File: src/rtl/vend_dispense_scheduler.sv
// rtl/vend_dispense_scheduler.sv - round-robin cup dispense sequencer with greedy coin payout
// One shared dispenser is served a cup at a time; change is paid largest-coin-first.
module vend_dispense_scheduler #(
  parameter int ACK_TIMEOUT = 255,
  parameter int GAP_CYCLES  = 4
) (
  input  logic        pclk,
  input  logic        prst_n,
  input  logic        start,
  input  logic [3:0]  tea_reqd,
  input  logic [3:0]  coffee_reqd,
  input  logic [3:0]  milk_reqd,
  input  logic [15:0] balance,
  input  logic        abort,
  input  logic        disp_ack,
  input  logic        chg_ack,
  output logic        busy,
  output logic        done,
  output logic        fault,
  output logic        disp_req,
  output logic [1:0]  disp_sel,
  output logic        chg_req,
  output logic [2:0]  chg_coin,
  output logic [3:0]  tea_served,
  output logic [3:0]  coffee_served,
  output logic [3:0]  milk_served,
  output logic [15:0] change_residual
);

  typedef enum logic [2:0] {
    S_IDLE, S_SELECT, S_REQ, S_GAP, S_CHANGE, S_CHG_WAIT, S_DONE, S_FAULT
  } state_e;

  state_e      state_q;
  logic [3:0]  rem_q    [3];
  logic [3:0]  served_q [3];
  logic [15:0] bal_q;
  logic [1:0]  rr_q;
  logic [31:0] tmr_q;
  logic [31:0] gap_q;
  logic        busy_q, done_q, fault_q, disp_req_q, chg_req_q;
  logic [1:0]  disp_sel_q;
  logic [2:0]  chg_coin_q;
  logic [15:0] residual_q;

  logic [1:0]  pick_d;
  logic [1:0]  idx_d;
  logic        found_d;
  logic [2:0]  coin_d;
  logic [15:0] coin_val_d;
  logic        tmo_d;

  function automatic logic [1:0] next3(input logic [1:0] x);
    return (x == 2'd2) ? 2'd0 : x + 2'd1;
  endfunction

  // First product with cups left, scanning from the round-robin pointer.
  always_comb begin
    pick_d  = rr_q;
    found_d = 1'b0;
    idx_d   = rr_q;
    for (int i = 0; i < 3; i++) begin
      if (!found_d && rem_q[idx_d] != 4'd0) begin
        found_d = 1'b1;
        pick_d  = idx_d;
      end
      idx_d = next3(idx_d);
    end
  end

  always_comb begin
    coin_d     = 3'd0;
    coin_val_d = 16'd25;
    if (bal_q >= 16'd1000) begin
      coin_d = 3'd5; coin_val_d = 16'd1000;
    end else if (bal_q >= 16'd500) begin
      coin_d = 3'd4; coin_val_d = 16'd500;
    end else if (bal_q >= 16'd200) begin
      coin_d = 3'd3; coin_val_d = 16'd200;
    end else if (bal_q >= 16'd100) begin
      coin_d = 3'd2; coin_val_d = 16'd100;
    end else if (bal_q >= 16'd50) begin
      coin_d = 3'd1; coin_val_d = 16'd50;
    end
  end

  assign tmo_d = (tmr_q + 32'd1) >= 32'(ACK_TIMEOUT);

  always_ff @(posedge pclk or negedge prst_n) begin
    if (!prst_n) begin
      state_q    <= S_IDLE;
      bal_q      <= 16'd0;
      rr_q       <= 2'd0;
      tmr_q      <= 32'd0;
      gap_q      <= 32'd0;
      busy_q     <= 1'b0;
      done_q     <= 1'b0;
      fault_q    <= 1'b0;
      disp_req_q <= 1'b0;
      disp_sel_q <= 2'd0;
      chg_req_q  <= 1'b0;
      chg_coin_q <= 3'd0;
      residual_q <= 16'd0;
      for (int i = 0; i < 3; i++) begin
        rem_q[i]    <= 4'd0;
        served_q[i] <= 4'd0;
      end
    end else if (abort && state_q != S_IDLE) begin
      state_q    <= S_IDLE;
      busy_q     <= 1'b0;
      done_q     <= 1'b0;
      fault_q    <= 1'b0;
      disp_req_q <= 1'b0;
      chg_req_q  <= 1'b0;
      tmr_q      <= 32'd0;
      gap_q      <= 32'd0;
    end else begin
      case (state_q)
        S_IDLE: if (start) begin
          rem_q[0]   <= tea_reqd;
          rem_q[1]   <= coffee_reqd;
          rem_q[2]   <= milk_reqd;
          bal_q      <= balance;
          residual_q <= 16'd0;
          for (int i = 0; i < 3; i++) served_q[i] <= 4'd0;
          busy_q     <= 1'b1;
          state_q    <= S_SELECT;
        end
        S_SELECT: if (found_d) begin
          disp_sel_q <= pick_d;
          disp_req_q <= 1'b1;
          tmr_q      <= 32'd0;
          state_q    <= S_REQ;
        end else begin
          state_q    <= S_CHANGE;
        end
        S_REQ: if (disp_ack) begin
          disp_req_q           <= 1'b0;
          rem_q[disp_sel_q]    <= rem_q[disp_sel_q] - 4'd1;
          served_q[disp_sel_q] <= served_q[disp_sel_q] + 4'd1;
          rr_q                 <= next3(disp_sel_q);
          gap_q                <= 32'd0;
          state_q              <= (GAP_CYCLES == 0) ? S_SELECT : S_GAP;
        end else if (tmo_d) begin
          disp_req_q <= 1'b0;
          fault_q    <= 1'b1;
          state_q    <= S_FAULT;
        end else if (tmr_q != '1) begin
          tmr_q <= tmr_q + 32'd1;
        end
        S_GAP: if (gap_q == 32'(GAP_CYCLES - 1)) begin
          state_q <= S_SELECT;
        end else begin
          gap_q <= gap_q + 32'd1;
        end
        S_CHANGE: if (bal_q >= 16'd25) begin
          chg_coin_q <= coin_d;
          chg_req_q  <= 1'b1;
          tmr_q      <= 32'd0;
          state_q    <= S_CHG_WAIT;
        end else begin
          residual_q <= bal_q;
          done_q     <= 1'b1;
          state_q    <= S_DONE;
        end
        S_CHG_WAIT: if (chg_ack) begin
          chg_req_q <= 1'b0;
          bal_q     <= bal_q - coin_val_d;
          state_q   <= S_CHANGE;
        end else if (tmo_d) begin
          chg_req_q <= 1'b0;
          fault_q   <= 1'b1;
          state_q   <= S_FAULT;
        end else if (tmr_q != '1) begin
          tmr_q <= tmr_q + 32'd1;
        end
        S_DONE: begin
          done_q  <= 1'b0;
          busy_q  <= 1'b0;
          state_q <= S_IDLE;
        end
        S_FAULT: state_q <= S_FAULT;
        default: state_q <= S_IDLE;
      endcase
    end
  end

  assign busy            = busy_q;
  assign done            = done_q;
  assign fault           = fault_q;
  assign disp_req        = disp_req_q;
  assign disp_sel        = disp_sel_q;
  assign chg_req         = chg_req_q;
  assign chg_coin        = chg_coin_q;
  assign tea_served      = served_q[0];
  assign coffee_served   = served_q[1];
  assign milk_served     = served_q[2];
  assign change_residual = residual_q;

endmodule

File: config.mk
export PLATFORM = ihp-sg13g2
export DESIGN_NAME = vend_dispense_scheduler
export DESIGN_NICKNAME = d
export VERILOG_FILES = /design/src/rtl/vend_dispense_scheduler.sv
export SDC_FILE = /design/constraint.sdc
export NUM_CORES = 1
export LEC_CHECK = 0
export BUFFER_PORTS_ARGS = -buffer_cell sg13g2_buf_2
export CORE_ASPECT_RATIO = 0.8
export CORE_MARGIN = 20
export CORE_UTILIZATION = 40
export DETAILED_ROUTE_END_ITERATION = 6
export PLACE_DENSITY_LB_ADDON = 0.05
export SLEW_MARGIN = 20
export SYNTH_ARGS = -nofsm -noshare
export SYNTH_HDL_FRONTEND = slang
export SYNTH_SLANG_ARGS = --single-unit
export TNS_END_PERCENT = 20
File: constraint.sdc
create_clock -name pclk -period 2.1 [get_ports pclk]
set_input_delay 0.105 -clock pclk [delete_from_list [all_inputs] [get_ports pclk]]
set_output_delay 0.105 -clock pclk [all_outputs]
set_load 0.02 [all_outputs]
Yosys cells after proc, flatten, opt, wreduce, memory -nomap -nowiden
Index checks and enable logic that the tools add are counted.
{ "classes": {"addsub": 8, "order_cmp": 12, "eq_ne": 27, "muxes": 90, "bitwise_logic": 5, "reduce_logical": 35} }
{ "op_table": {"columns": ["cell", "n"], "rows": [
  ["$mux 32", 10],
  ["$pmux 32 s4", 1],
  ["$add 32x1->32 const B", 2],
  ["$mux 16", 4],
  ["$pmux 16 s2", 2],
  ["$pmux 32 s2", 1],
  ["$mux 12", 4],
  ["$pmux 12 s2", 2],
  ["$mux 4", 11],
  ["$bmux 4 s2", 5],
  ["$eq 32x2->1 const B", 1],
  ["$ge 32x8->1 const B", 1],
  ["$ne 32x32->1 const B", 1],
  ["$mux 3", 9],
  ["$ne 3x3->1 const B", 9],
  ["$bwmux 12", 2],
  ["$pmux 3 s8", 1],
  ["$reduce_and 3->1", 7],
  ["$reduce_bool 3->1", 7],
  ["$mux 1", 19],
  ["$ge 16x10->1 const B", 1],
  ["$ge 16x5->1 const B", 1],
  ["$ge 16x6->1 const B", 1],
  ["$ge 16x7->1 const B", 1],
  ["other kinds (33)", 74]
]} }
{ "totals": {"register_bits": 135, "wordCells": 196} }

Longest topological paths before layout
Gate-level depths: netlist of the first run.
{ "depth": {"word_depth": 15, "ltp_mapped": 13, "depth_no_buf": 10} }

Least setup slack after synthesis of the first run
OpenSTA, ideal clock, no wires.
{ "synth_path": {"kind": "reg-to-reg", "from": "register bal_q[9]", "to": "register bal_q[14]", "setup_ns": 0.125, "arrival_ns": 1.748, "required_ns": 1.975, "setup_slack_ns": 0.227, "stages_incl_launch_ff": 13, "n_path_buf": 2, "cell_sequence": "dfrbpq_1 buf_16 nor4_2 nand3_1 buf_4 nor4_2 a21oi_2 a221oi_1 nand3_1 nand3_1 nand4_1 mux2_1 nand3_1"} }
{ "synth_via": {"elab_chain_cells": 9, "elab_cells_between_ends": 13, "cone_classes": "add/sub (1); order compare (5); mux (7)"} }
{ "synth_lines": {"columns": ["item", "line_no", "source"], "rows": [
  ["from (decl)", "37", "logic [15:0] bal_q;"],
  ["from (signal assigned)", "123", "bal_q <= balance;"],
  ["from (signal assigned)", "168", "bal_q <= bal_q - coin_val_d;"],
  ["$ge 16x6->1", "82", "end else if (bal_q >= 16'd50) begin"],
  ["$mux 6", "82", null],
  ["$mux 7", "80", "end else if (bal_q >= 16'd100) begin"],
  ["$mux 8", "78", "end else if (bal_q >= 16'd200) begin"],
  ["$mux 9", "76", "end else if (bal_q >= 16'd500) begin"],
  ["$mux 10", "74", "if (bal_q >= 16'd1000) begin"],
  ["$sub 16x16->16 (*)", "168", null],
  ["$mux 16 (*)", "166", "S_CHG_WAIT: if (chg_ack) begin"],
  ["$pmux 16 s2 (*)", "118", "case (state_q)"]
]} }
Mark *: on every way between the ends. The rest lies on a longest branch, timed or not. The select of a mux whose other input is x is not followed.
A chain may end at the register's enable or synchronous reset.

Worst setup path after layout of the first run
{ "layout_path": {"from": "register bal_q[11]", "to": "register bal_q[9]"} }
{ "layout_via": {"elab_chain_cells": 9, "elab_cells_between_ends": 13, "cone_classes": "add/sub (1); order compare (5); mux (7)"} }
{ "layout_lines": {"columns": ["item", "line_no"], "rows": [
  ["$ge 16x6->1", "82"],
  ["$mux 6", "82"],
  ["$mux 7", "80"],
  ["$mux 8", "78"],
  ["$mux 9", "76"],
  ["$mux 10 (*)", "74"],
  ["$sub 16x16->16 (*)", "168"],
  ["$mux 16 (*)", "166"],
  ["$pmux 16 s2 (*)", "118"]
]} }
Marks and branches as above.

==> results of run 1 <==
-- flip-flops by register name, summed over array words and instances, names as in the netlist, 2 cells and up --
name,cells
change_residual,16
gap_q,32
disp_sel,2
milk_served,4
bal_q,16
coffee_served,4
tmr_q,32
chg_coin,3
rem_q,12
rr_q,2
tea_served,4
state_q,3
-- path summary, 6_finish.rpt --
path / startpoint / endpoint / slack [ps] / depth (start not counted)
max in group asynchronous: prst_n / change_residual[9] / 1430 / 4
worst min-delay path: prst_n / tmr_q[31] / 3 / 1
min in group pclk: balance[13] / bal_q[13] / 30 / 4
worst max-delay path: bal_q[11] / bal_q[9] / 110 / 11
worst min register to register: change_residual[11] / change_residual[11] / 270 / 1
worst max register to register: bal_q[11] / bal_q[9] / 110 / 11
-- metal layers --
metal	part of all wire [%]	GRT usage, %	vias up
Metal5	0.21	0.02737	-
Metal4	2.1	0.08780	15
Metal3	47	12.67	139
Metal2	51	17.81	3075
Metal1	-	-	3455
-- per-stage QoR --
stage / hold slack (ps) / setup slack [ps]
2_1_floorplan: 202.0 / 227.3
3_5_place_dp: 265.3 / 145.4
5_1_grt: 19.80 / -30.26
4_1_cts: 6.495 / 119.0
3_3_place_gp: 262.6 / 137.2
6_report: 2.815 / 107.3
-- synthesized netlist by cell type (4+ instances only) --
cell type / n / area share [%]
nor4_1: 21 / 1.7
xor2_1: 13 / 1.4
inv_1: 30 / 1.2
a21oi_1: 41 / 2.8
and3_1: 6 / 0.57
nand3_1: 41 / 2.8
nand3b_1: 4 / 0.38
buf_1: 39 / 2.1
mux2_1: 11 / 1.5
a221oi_1: 4 / 0.43
nor3_1: 21 / 1.4
a22oi_1: 39 / 3.1
nand2b_1: 15 / 1.0
or4_1: 4 / 0.43
nand4_1: 19 / 1.5
or2_1: 8 / 0.54
nor2_1: 79 / 4.3
nor2b_1: 37 / 2.5
a21o_1: 11 / 1.0
xnor2_1: 25 / 2.7
and2_1: 28 / 1.9
dfrbpq_1: 135 / 49
o21ai_1: 94 / 6.3
buf_4: 7 / 0.75
nand2_1: 103 / 5.5
-- cells by family after synthesis --
group | after synthesis | synth area share, %
compound gates | 190 | 13.81
xor+xnor | 38 | 4.094
buf+inv | 83 | 5.063
flops | 135 | 49.08
mux | 11 | 1.481
simple gates | 404 | 26.47
-- timing repair --
action | in CTS | in global routing
setup endpoints to repair | 0 | 17
hold endpoints to repair | 26 | 0
resized for setup | 0 | 4
hold buffers | 26 | 0
-- power by group through the flow --
stage,clock (W),sequential [W],combinational (W)
after detailed placement,0,0.00435,0.00204
after global routing,0.00339,0.00436,0.00234
after CTS,0.00326,0.00432,0.00209
after global placement,0,0.00434,0.00203
final,0.00324,0.00432,0.00211
after floorplan,0,0.00427,0.00151
-- area by class of cell --
type | count | area [um2] | share of cell area, %
Sequential cell | 135 | 6613 | 40.87
Clock inverter | 7 | 38.10 | 0.2355
Inverter | 30 | 163.3 | 1.009
Clock buffer | 49 | 1504 | 9.295
Multi-Input combinational cell | 643 | 6198 | 38.30
Timing Repair Buffer | 178 | 1666 | 10.29
==> flow_summary_export.csv, run 1 <==
group,metric,value,unit
flow_run,cap_violations,0,
drt,wl_per_cell,27.17,um
setup_path,path_delay_family,"simple AND/OR/NAND/NOR gates",
setup_path,crit_path_start_kind,"register",
logic_synthesis,ys_types,38,
setup_path,cp_slowest_cell,"a221oi_1",
cells_and_area,fin_cells,1042,
die,num_rows,42,
logic_synthesis,synthFlopType,"dfrbpq_1",
sta,rsz0062_at_grt,"yes",
sta,finalSetupViolCount,0,
cells_and_area,area_growth,20.09,%
cts,root_buffer,"buf_8",
power,power_frac_seq,44.7,%
sta,slew_violations,0,
cells_and_area,antenna_cells,0,
sta,fin_crit,1993,ps
logic_synthesis,ys_seq_area_share,49.08,%
sta,drv_fanout,1,
cts,cts_setup_buffers,0,
drt,wl_metal2,14.36,mm
setup_path,worst-path-buf-inv,2,
drt,wl_metal4,584,um
cts,cts_buffers,49,
drt,drtAntennaViolNets,0,
setup_path,critical_path_required,2340,ps
grt,grt_pass1_vias,6923,
drt,wl_metal3,13.31,mm
cts,htree_num_levels,5,
cts,cts_tree,"done",
power,power_frac_comb,21.8,%
die,initial_core_util,41.41,%
cells_and_area,final_cell_mix,"135 x dfrbpq_1, 103 x nand2_1, 94 x o21ai_1, 79 x nor2_1, 79 x buf_1",
logic_synthesis,syn-num-nets,895,
place,gp_congestion,0.5140,
place,hpwl,21.28,mm
cells_and_area,nNetsFinal,1071,
setup_path,endpoint_kind,"register",
power,p_sw,0.002613,W
power,peakVddDrop,0.01297,V
cts,clkSinkCount,135,
outcome,violations,"fanout limit",
die,dieArea,50060,um2
sta,tightest_slew,499.9,ps
grt,grt_overflow,0,
drt,wl,28.31,mm
logic_synthesis,synth_area,13480,um2
power,switching_share,27.02,%
die,taps,0,
setup_path,arrival,2240,ps
logic_synthesis,synth_area_per_cell,15.65,um2
drt,first_pass_iters,5,
place,place_area,14200,um2
sta,tns,0,ps
power,p_leak,1122,nW
die,die_h,204.2,um
power,cellPowerDensity,597.6,nW/um2
logic_synthesis,synth-warning-count,1,
power,p_int,0.007057,W
outcome,status,"finished with violations",
sta,finalHoldViolations,0,
grt,grtUsageTotal,7.508,%
die,coreArea,32540,um2
setup_path,path_max_fanout,7,
place,io_buffers,71,
cts,cts.reportedPaths.clkPinSlew,30,ps
sta,period_share,94.89,%
cells_and_area,design_area,16180,um2
cts,clock_path_buffers,3,
setup_path,critPathMaxStageDelay,230,ps
sta,max_freq,501.8,MHz
sta,relSlewSlack,80.06,%
grt,grt_pass1_wl,45.03,mm
sta,fin_skew,18.77,ps
drt,drc,0,
cts,clk_latency,380,ps
setup_path,criticalPathCategory,"register to register",
power,clockPowerShare,33.5,%
logic_synthesis,ys_ff_latch,135,
setup_path,path_cells,"nor3_2 > and2_1 > buf_1 > nand2_1 > a21o_2 > nand3_1 > buf_1 > nand2_1 > a221oi_1 > or2_1 > nand3_1",
logic_synthesis,postSynthCellCount,861,
cells_and_area,mostFrequentLayoutCell,"dfrbpq_1",
cells_and_area,drive_gt1_share,13.24,%
drt,routed-via-count,6684,
die,io_pins,72,
power,power,0.009671,W
drt,drt-initial-drc-count,345,
drt,via_per_inst,6.415,
cells_and_area,fin_util,49.73,%
grt,antenna_found_initial,0,
die,dieWidth,245.2,um
min_path,min_path_type,"input pin to asynchronous set/reset pin",
grt,grt_max_degree,17,
place,placedCellCount,960,
cells_and_area,fillers,1888,
Power figures use the tool's default switching activity.
==> inputs of run 2 (changes only) <==
--- a/config.mk
+++ b/config.mk
@@ -6,7 +6,7 @@
 export NUM_CORES = 1
 export LEC_CHECK = 0
 export BUFFER_PORTS_ARGS = -buffer_cell sg13g2_buf_2
-export CORE_ASPECT_RATIO = 0.8
+export CORE_ASPECT_RATIO = 1.2
 export CORE_MARGIN = 20
 export CORE_UTILIZATION = 40
 export DETAILED_ROUTE_END_ITERATION = 6
==> constraint.sdc (replaced) <==
create_clock -name pclk -period 1.7 [get_ports pclk]
set_input_delay 0.085 -clock pclk [delete_from_list [all_inputs] [get_ports pclk]]
set_output_delay 0.085 -clock pclk [all_outputs]
set_load 0.02 [all_outputs]
==> run 2 against run 1 <==
The flow finishes with violations (fanout limit, setup timing). Die area about the same. Sequential share of layout area shrank 2.4 points. Core utilization grew 2.8 points. Worst setup slack got worse by 260 ps. Non-clock buffer count up 117. First-iteration DRC count grew 24%. Clock power increased by 22%. Count of clock-buffer cells in the layout unchanged. Critical path type unchanged. Critical endpoint is now bal_q[14].
==> flow_summary_export.csv, run 2 (same netlist as run 1, synthesis figures left out) <==
group,metric,value,unit
place,place_area,14940,um2
sta,relSlewSlack,79.87,%
drt,via_per_inst,6.149,
grt,grt_pass1_vias,7127,
cts,clkSinkCount,135,
sta,finalHoldViolations,0,
sta,hold_slack,21.68,ps
cells_and_area,drive_gt1_share,16.22,%
cts,htree_num_levels,5,
drt,drtAntennaViolNets,0,
power,power_frac_seq,43.4,%
cells_and_area,mostFrequentLayoutCell,"buf_1",
cts,cts.reportedPaths.clkPinSlew,20,ps
die,coreArea,32830,um2
power,switching_share,26.76,%
power,p_int,0.009006,W
cells_and_area,antenna_cells,0,
place,gp_congestion,0.4847,
min_path,holdPathStages,4,
cells_and_area,fin_cells,1159,
cells_and_area,fillers,1889,
cts,clock_path_buffers,3,
sta,tns,-1265,ps
drt,drt-initial-drc-count,428,
die,dieArea,50030,um2
sta,drv_fanout,1,
setup_path,rrSetupSlack,-160,ps
cells_and_area,nNetsFinal,1188,
drt,first_pass_iters,4,
sta,max_freq,538.3,MHz
sta,fin_skew,6.532,ps
setup_path,criticalPathCategory,"register to register",
min_path,min_path_type,"input pin to register",
die,initial_core_util,41.04,%
cts,cts_tree,"done",
setup_path,r2r_end,"bal_q[14]",
setup_path,arrival,2100,ps
flow_run,cap_violations,0,
drt,wl,29.04,mm
cts,clk_latency,370,ps
grt,grtUsageTotal,7.855,%
sta,finalSetupViolCount,16,
power,peakVddDrop,0.009667,V
outcome,violations,"fanout limit, setup timing",
setup_path,path_max_fanout,3,
cells_and_area,reg_top3,"gap_q (32), tmr_q (32)",
die,taps,0,
outcome,status,"finished with violations",
power,power_frac_comb,24.4,%
die,die_h,241.1,um
power,power,0.01230,W
cts,cts_buffers,49,
place,hpwl,22.37,mm
place,placedCellCount,1057,
setup_path,crit_path_start_kind,"register",
cts,root_buffer,"buf_8",
drt,routed-via-count,7127,
sta,slew_violations,0,
drt,drc,0,
sta,tightest_slew,504.8,ps
place,io_buffers,71,
power,clockPowerShare,32.2,%
sta,period_share,109.3,%
grt,antenna_found_initial,0,
power,p_leak,1076,nW
die,num_rows,52,
power,cellPowerDensity,713.0,nW/um2
grt,grt_max_degree,17,
sta,fin_crit,1858,ps
die,io_pins,72,
drt,wl_per_cell,25.06,um
cells_and_area,final_cell_mix,"172 x buf_1, 125 x dfrbpq_1, 101 x nand2_1, 94 x o21ai_1, 89 x buf_2",
die,dieWidth,207.6,um
setup_path,r2r_cells,11,
min_path,holdPathEnd,"done",
min_path,hp-start,"abort",
grt,grt_pass1_wl,46.15,mm
setup_path,endpoint_kind,"register",
power,p_sw,0.003291,W
sta,rsz0062_at_grt,"yes",
setup_path,critical_path_required,1940,ps
sta,finalWorstSetupSlack,-157.6,ps
cells_and_area,design_area,17250,um2
cells_and_area,area_growth,28.01,%
setup_path,worstReg2RegStart,"bal_q[14]",
grt,grt_overflow,0,
run 2: cell types whose count changed in the layout (fill, tap and decap cells not counted), sizes merged:
| cell | before | now |
|---|---|---|
| buf | 201 | 315 |
| dlygate4sd3 | 26 | 29 |
run 2: cell type report:
type	instances	area [um2]	share of cell area [%]
Sequential cell	135	6632	38.45
Multi-Input combinational cell	643	6301	36.53
Timing Repair Buffer	295	2611	15.14
Clock buffer	49	1504	8.720
Inverter	30	163.3	0.9467
Clock inverter	7	38.10	0.2209
run 2: how the worst max path moves through the flow:
stage,from,endpoint,slack [ps],cells after the start
4_1_cts,bal_q[14],bal_q[14],-120,10
3_5_place_dp,bal_q[4],bal_q[14],-160,11
3_3_place_gp,bal_q[4],tmr_q[18],-110,10
6_report,bal_q[14],bal_q[14],-160,11
5_1_grt,bal_q[13],bal_q[14],-310,11
2_1_floorplan,bal_q[9],bal_q[14],-50,12
run 2: metal layers:
layer | routed length (um) | up-vias | part of all wire [%] | track usage, %
Metal1 | - | 3695 | - | -
Metal3 | 11610 | 182 | 40 | 11.19
Metal2 | 16380 | 3246 | 56 | 21.20
Metal5 | 8 | - | 0.028 | 0
Metal4 | 1045 | 4 | 3.6 | 0.07047
run 2: timing repair:
| action | 4_1_cts | 5_1_grt |
|---|---|---|
| setup endpoints to repair | 44 | 107 |
| resized for setup | 16 | 25 |
| pin swaps | 14 | 34 |
| hold endpoints to repair | 28 | 2 |
| setup buffers | 9 | 9 |
| cloned | 0 | 0 |
| hold buffers | 28 | 1 |
run 2: worst max-delay path, cell delays in order, from the launching register on:
cell	delay, ps
dfrbpq_2	190
nor4_2	190
nand3_1	170
nor4_2	180
a21oi_2	60
a221oi_1	230
o21ai_1	170
nand3_1	110
nand4_1	110
buf_2	120
mux2_1	140
nand3_1	60
run 2: through the flow:
step / setup slack, ps / utilization [%]
floorplan: -45.30 / -
global placement: -108.1 / 45.51
detailed placement: -155.4 / 45.51
CTS: -115.7 / 51.97
global route: -313.3 / 52.54
finish: -157.6 / 52.54
run 2: power groups by stage:
| stage | clock network [W] | logic (W) | registers (W) |
|---|---|---|---|
| 2_1_floorplan | 0 | 0.00187 | 0.00527 |
| 3_3_place_gp | 0 | 0.00278 | 0.00534 |
| 3_5_place_dp | 0 | 0.00281 | 0.00535 |
| 4_1_cts | 0.00401 | 0.00291 | 0.00533 |
| 5_1_grt | 0.00418 | 0.00335 | 0.00538 |
| 6_report | 0.00396 | 0.00301 | 0.00534 |
==> inputs of run 3 (changes only) <==
--- a/config.mk
+++ b/config.mk
@@ -6,10 +6,10 @@
 export NUM_CORES = 1
 export LEC_CHECK = 0
 export BUFFER_PORTS_ARGS = -buffer_cell sg13g2_buf_2
-export CORE_ASPECT_RATIO = 1.2
 export CORE_MARGIN = 20
 export CORE_UTILIZATION = 40
 export DETAILED_ROUTE_END_ITERATION = 6
+export HOLD_SLACK_MARGIN = 0.05
 export PLACE_DENSITY_LB_ADDON = 0.05
 export SLEW_MARGIN = 20
 export SYNTH_ARGS = -nofsm -noshare
==> run 3 against run 2 <==
The run still ends with fanout limit, setup timing unresolved. Global-route usage decreased by 0.26 points. Highest routed layer is now Metal4. Via count increased by 0.53%. Die area decreased by 0.12%. Total power increased by 1.3%. Wire length about the same. Maximum frequency increased by 1.6%.
==> flow_summary_export.csv, run 3 (same netlist as run 1, synthesis figures left out) <==
group,metric,value,unit
cts,root_buffer,"buf_8",
cts,cts_tree,"done",
setup_path,arrival,2050,ps
die,taps,0,
setup_path,r2r_end,"bal_q[11]",
flow_run,cap_violations,0,
setup_path,endpoint_kind,"register",
cells_and_area,reg_top3,"gap_q (32), tmr_q (32)",
die,dieWidth,223.5,um
cts,clk_latency,370,ps
cts,clock_path_buffers,3,
setup_path,path_max_fanout,5,
setup_path,critical_path_required,1930,ps
drt,drc,0,
place,place_ws,-200.2,ps
sta,max_freq,546.9,MHz
setup_path,rrSetupSlack,-130,ps
grt,grt_use_metal2,19.22,%
cts,htree_num_levels,5,
cts,cts_buffers,49,
place,placedCellCount,1058,
grt,use_metal4,0.1742,%
sta,period_share,107.6,%
sta,tightest_slew,456.7,ps
drt,first_pass_iters,5,
grt,grt_pass1_vias,7141,
cells_and_area,drive_gt1_share,18.15,%
setup_path,criticalPathCategory,"register to register",
grt,grt_pass1_wl,45.71,mm
drt,via_per_inst,6.134,
cells_and_area,final_cell_mix,"171 x buf_1, 123 x dfrbpq_1, 95 x nand2_1, 94 x o21ai_1, 92 x buf_2",
setup_path,critPathMaxStageDelay,190,ps
drt,routed-via-count,7165,
setup_path,worst-path-buf-inv,3,
die,die_h,223.5,um
drt,drtAntennaViolNets,0,
grt,grt_max_degree,17,
setup_path,path_cells,"nor4_2 > and2_2 > nand3_1 > a21oi_2 > a221oi_1 > buf_2 > o21ai_1 > nand3_1 > buf_2 > nand4_1 > buf_1 > nand4_1",
grt,grtUsageTotal,7.598,%
grt,grt_overflow,0,
sta,fin_crit,1828,ps
outcome,status,"finished with violations",
sta,relSlewSlack,81.79,%
setup_path,cp_slowest_cell,"dfrbpq_2",
sta,fin_skew,8.882,ps
grt,use_metal3,11.83,%
power,cellPowerDensity,711.5,nW/um2
cells_and_area,fin_cells,1168,
die,dieArea,49970,um2
drt,wl,29.06,mm
die,num_rows,47,
cells_and_area,mostFrequentLayoutCell,"buf_1",
drt,wl_per_cell,24.88,um
die,initial_core_util,41.37,%
sta,finalHoldViolations,0,
outcome,violations,"fanout limit, setup timing",
cts,cts.reportedPaths.clkPinSlew,20,ps
setup_path,worstReg2RegStart,"bal_q[14]",
min_path,min_path_type,"input pin to asynchronous set/reset pin",
grt,antenna_found_initial,0,
power,p_leak,1055,nW
sta,finalWorstSetupSlack,-128.4,ps
sta,tns,-941.6,ps
sta,rsz0062_at_grt,"yes",
place,io_buffers,71,
sta,drv_fanout,1,
cells_and_area,nNetsFinal,1197,
setup_path,crit_path_start_kind,"register",
cts,clkSinkCount,135,
setup_path,r2r_cells,12,
drt,drt-initial-drc-count,345,
place,hpwl,21.97,mm
power,peakVddDrop,0.01377,V
setup_path,path_delay_family,"simple AND/OR/NAND/NOR gates",
place,gp_congestion,0.5163,
die,io_pins,72,
cells_and_area,area_growth,29.97,%
sta,finalSetupViolCount,12,
sta,slew_violations,0,
cells_and_area,antenna_cells,0,
die,coreArea,32580,um2
grt,top_usage_layer,"Metal2",
## run 3: what timing repair did
item                                   CTS  global route
setup buffers                            7            16
hold buffers                            32             0
setup endpoints to repair               37            89
endpoints found under the hold margin   31             0
cloned                                   0             0
pin swaps                               15            38
gates resized for setup                 12            60
## run 3: worst max-delay path by stage
stage	from	endpoint	slack (ps)	cells past startpoint
after floorplan	bal_q[9]	bal_q[14]	-50	12
after global placement	bal_q[4]	bal_q[4]	-160	13
after detailed placement	bal_q[4]	bal_q[14]	-200	11
after CTS	bal_q[14]	bal_q[8]	-90	12
after global routing	bal_q[5]	bal_q[11]	-280	12
final	bal_q[14]	bal_q[11]	-130	12
## run 3: through the flow
| step | hold slack, ps | util (%) | cell area (um2) | total power [W] |
|---|---|---|---|---|
| final | 97.38 | 53.77 | 17510 | 0.01246 |
| after detailed placement | 264.7 | 45.92 | 14960 | 0.008168 |
| after global routing | 109.0 | 53.77 | 17510 | 0.01305 |
| after floorplan | 182.0 | - | 13490 | 0.007144 |
| after global placement | 262.6 | 45.92 | 14960 | 0.008135 |
| after CTS | 101.4 | 52.55 | 17120 | 0.01227 |
## run 3: cell type report
type | instances | area [um2]
Inverter | 30 | 163.3
Clock buffer | 49 | 1504
Timing Repair Buffer | 304 | 2792
Fill cell | 1838 | 15060
Multi-Input combinational cell | 643 | 6381
Clock inverter | 7 | 38.10
Sequential cell | 135 | 6635
## run 3: metal layers
layer	vias to the layer above	wire, um
Metal4	0	1248
Metal3	230	12440
Metal2	3227	15370
Metal1	3708	-
Metal5	-	0
## run 3: where the power goes
| part | internal, W | switching (W) |
|---|---|---|
| clock | 0.00280 | 0.00115 |
| combinational | 0.00134 | 0.00188 |
| sequential | 0.00500 | 0.000301 |
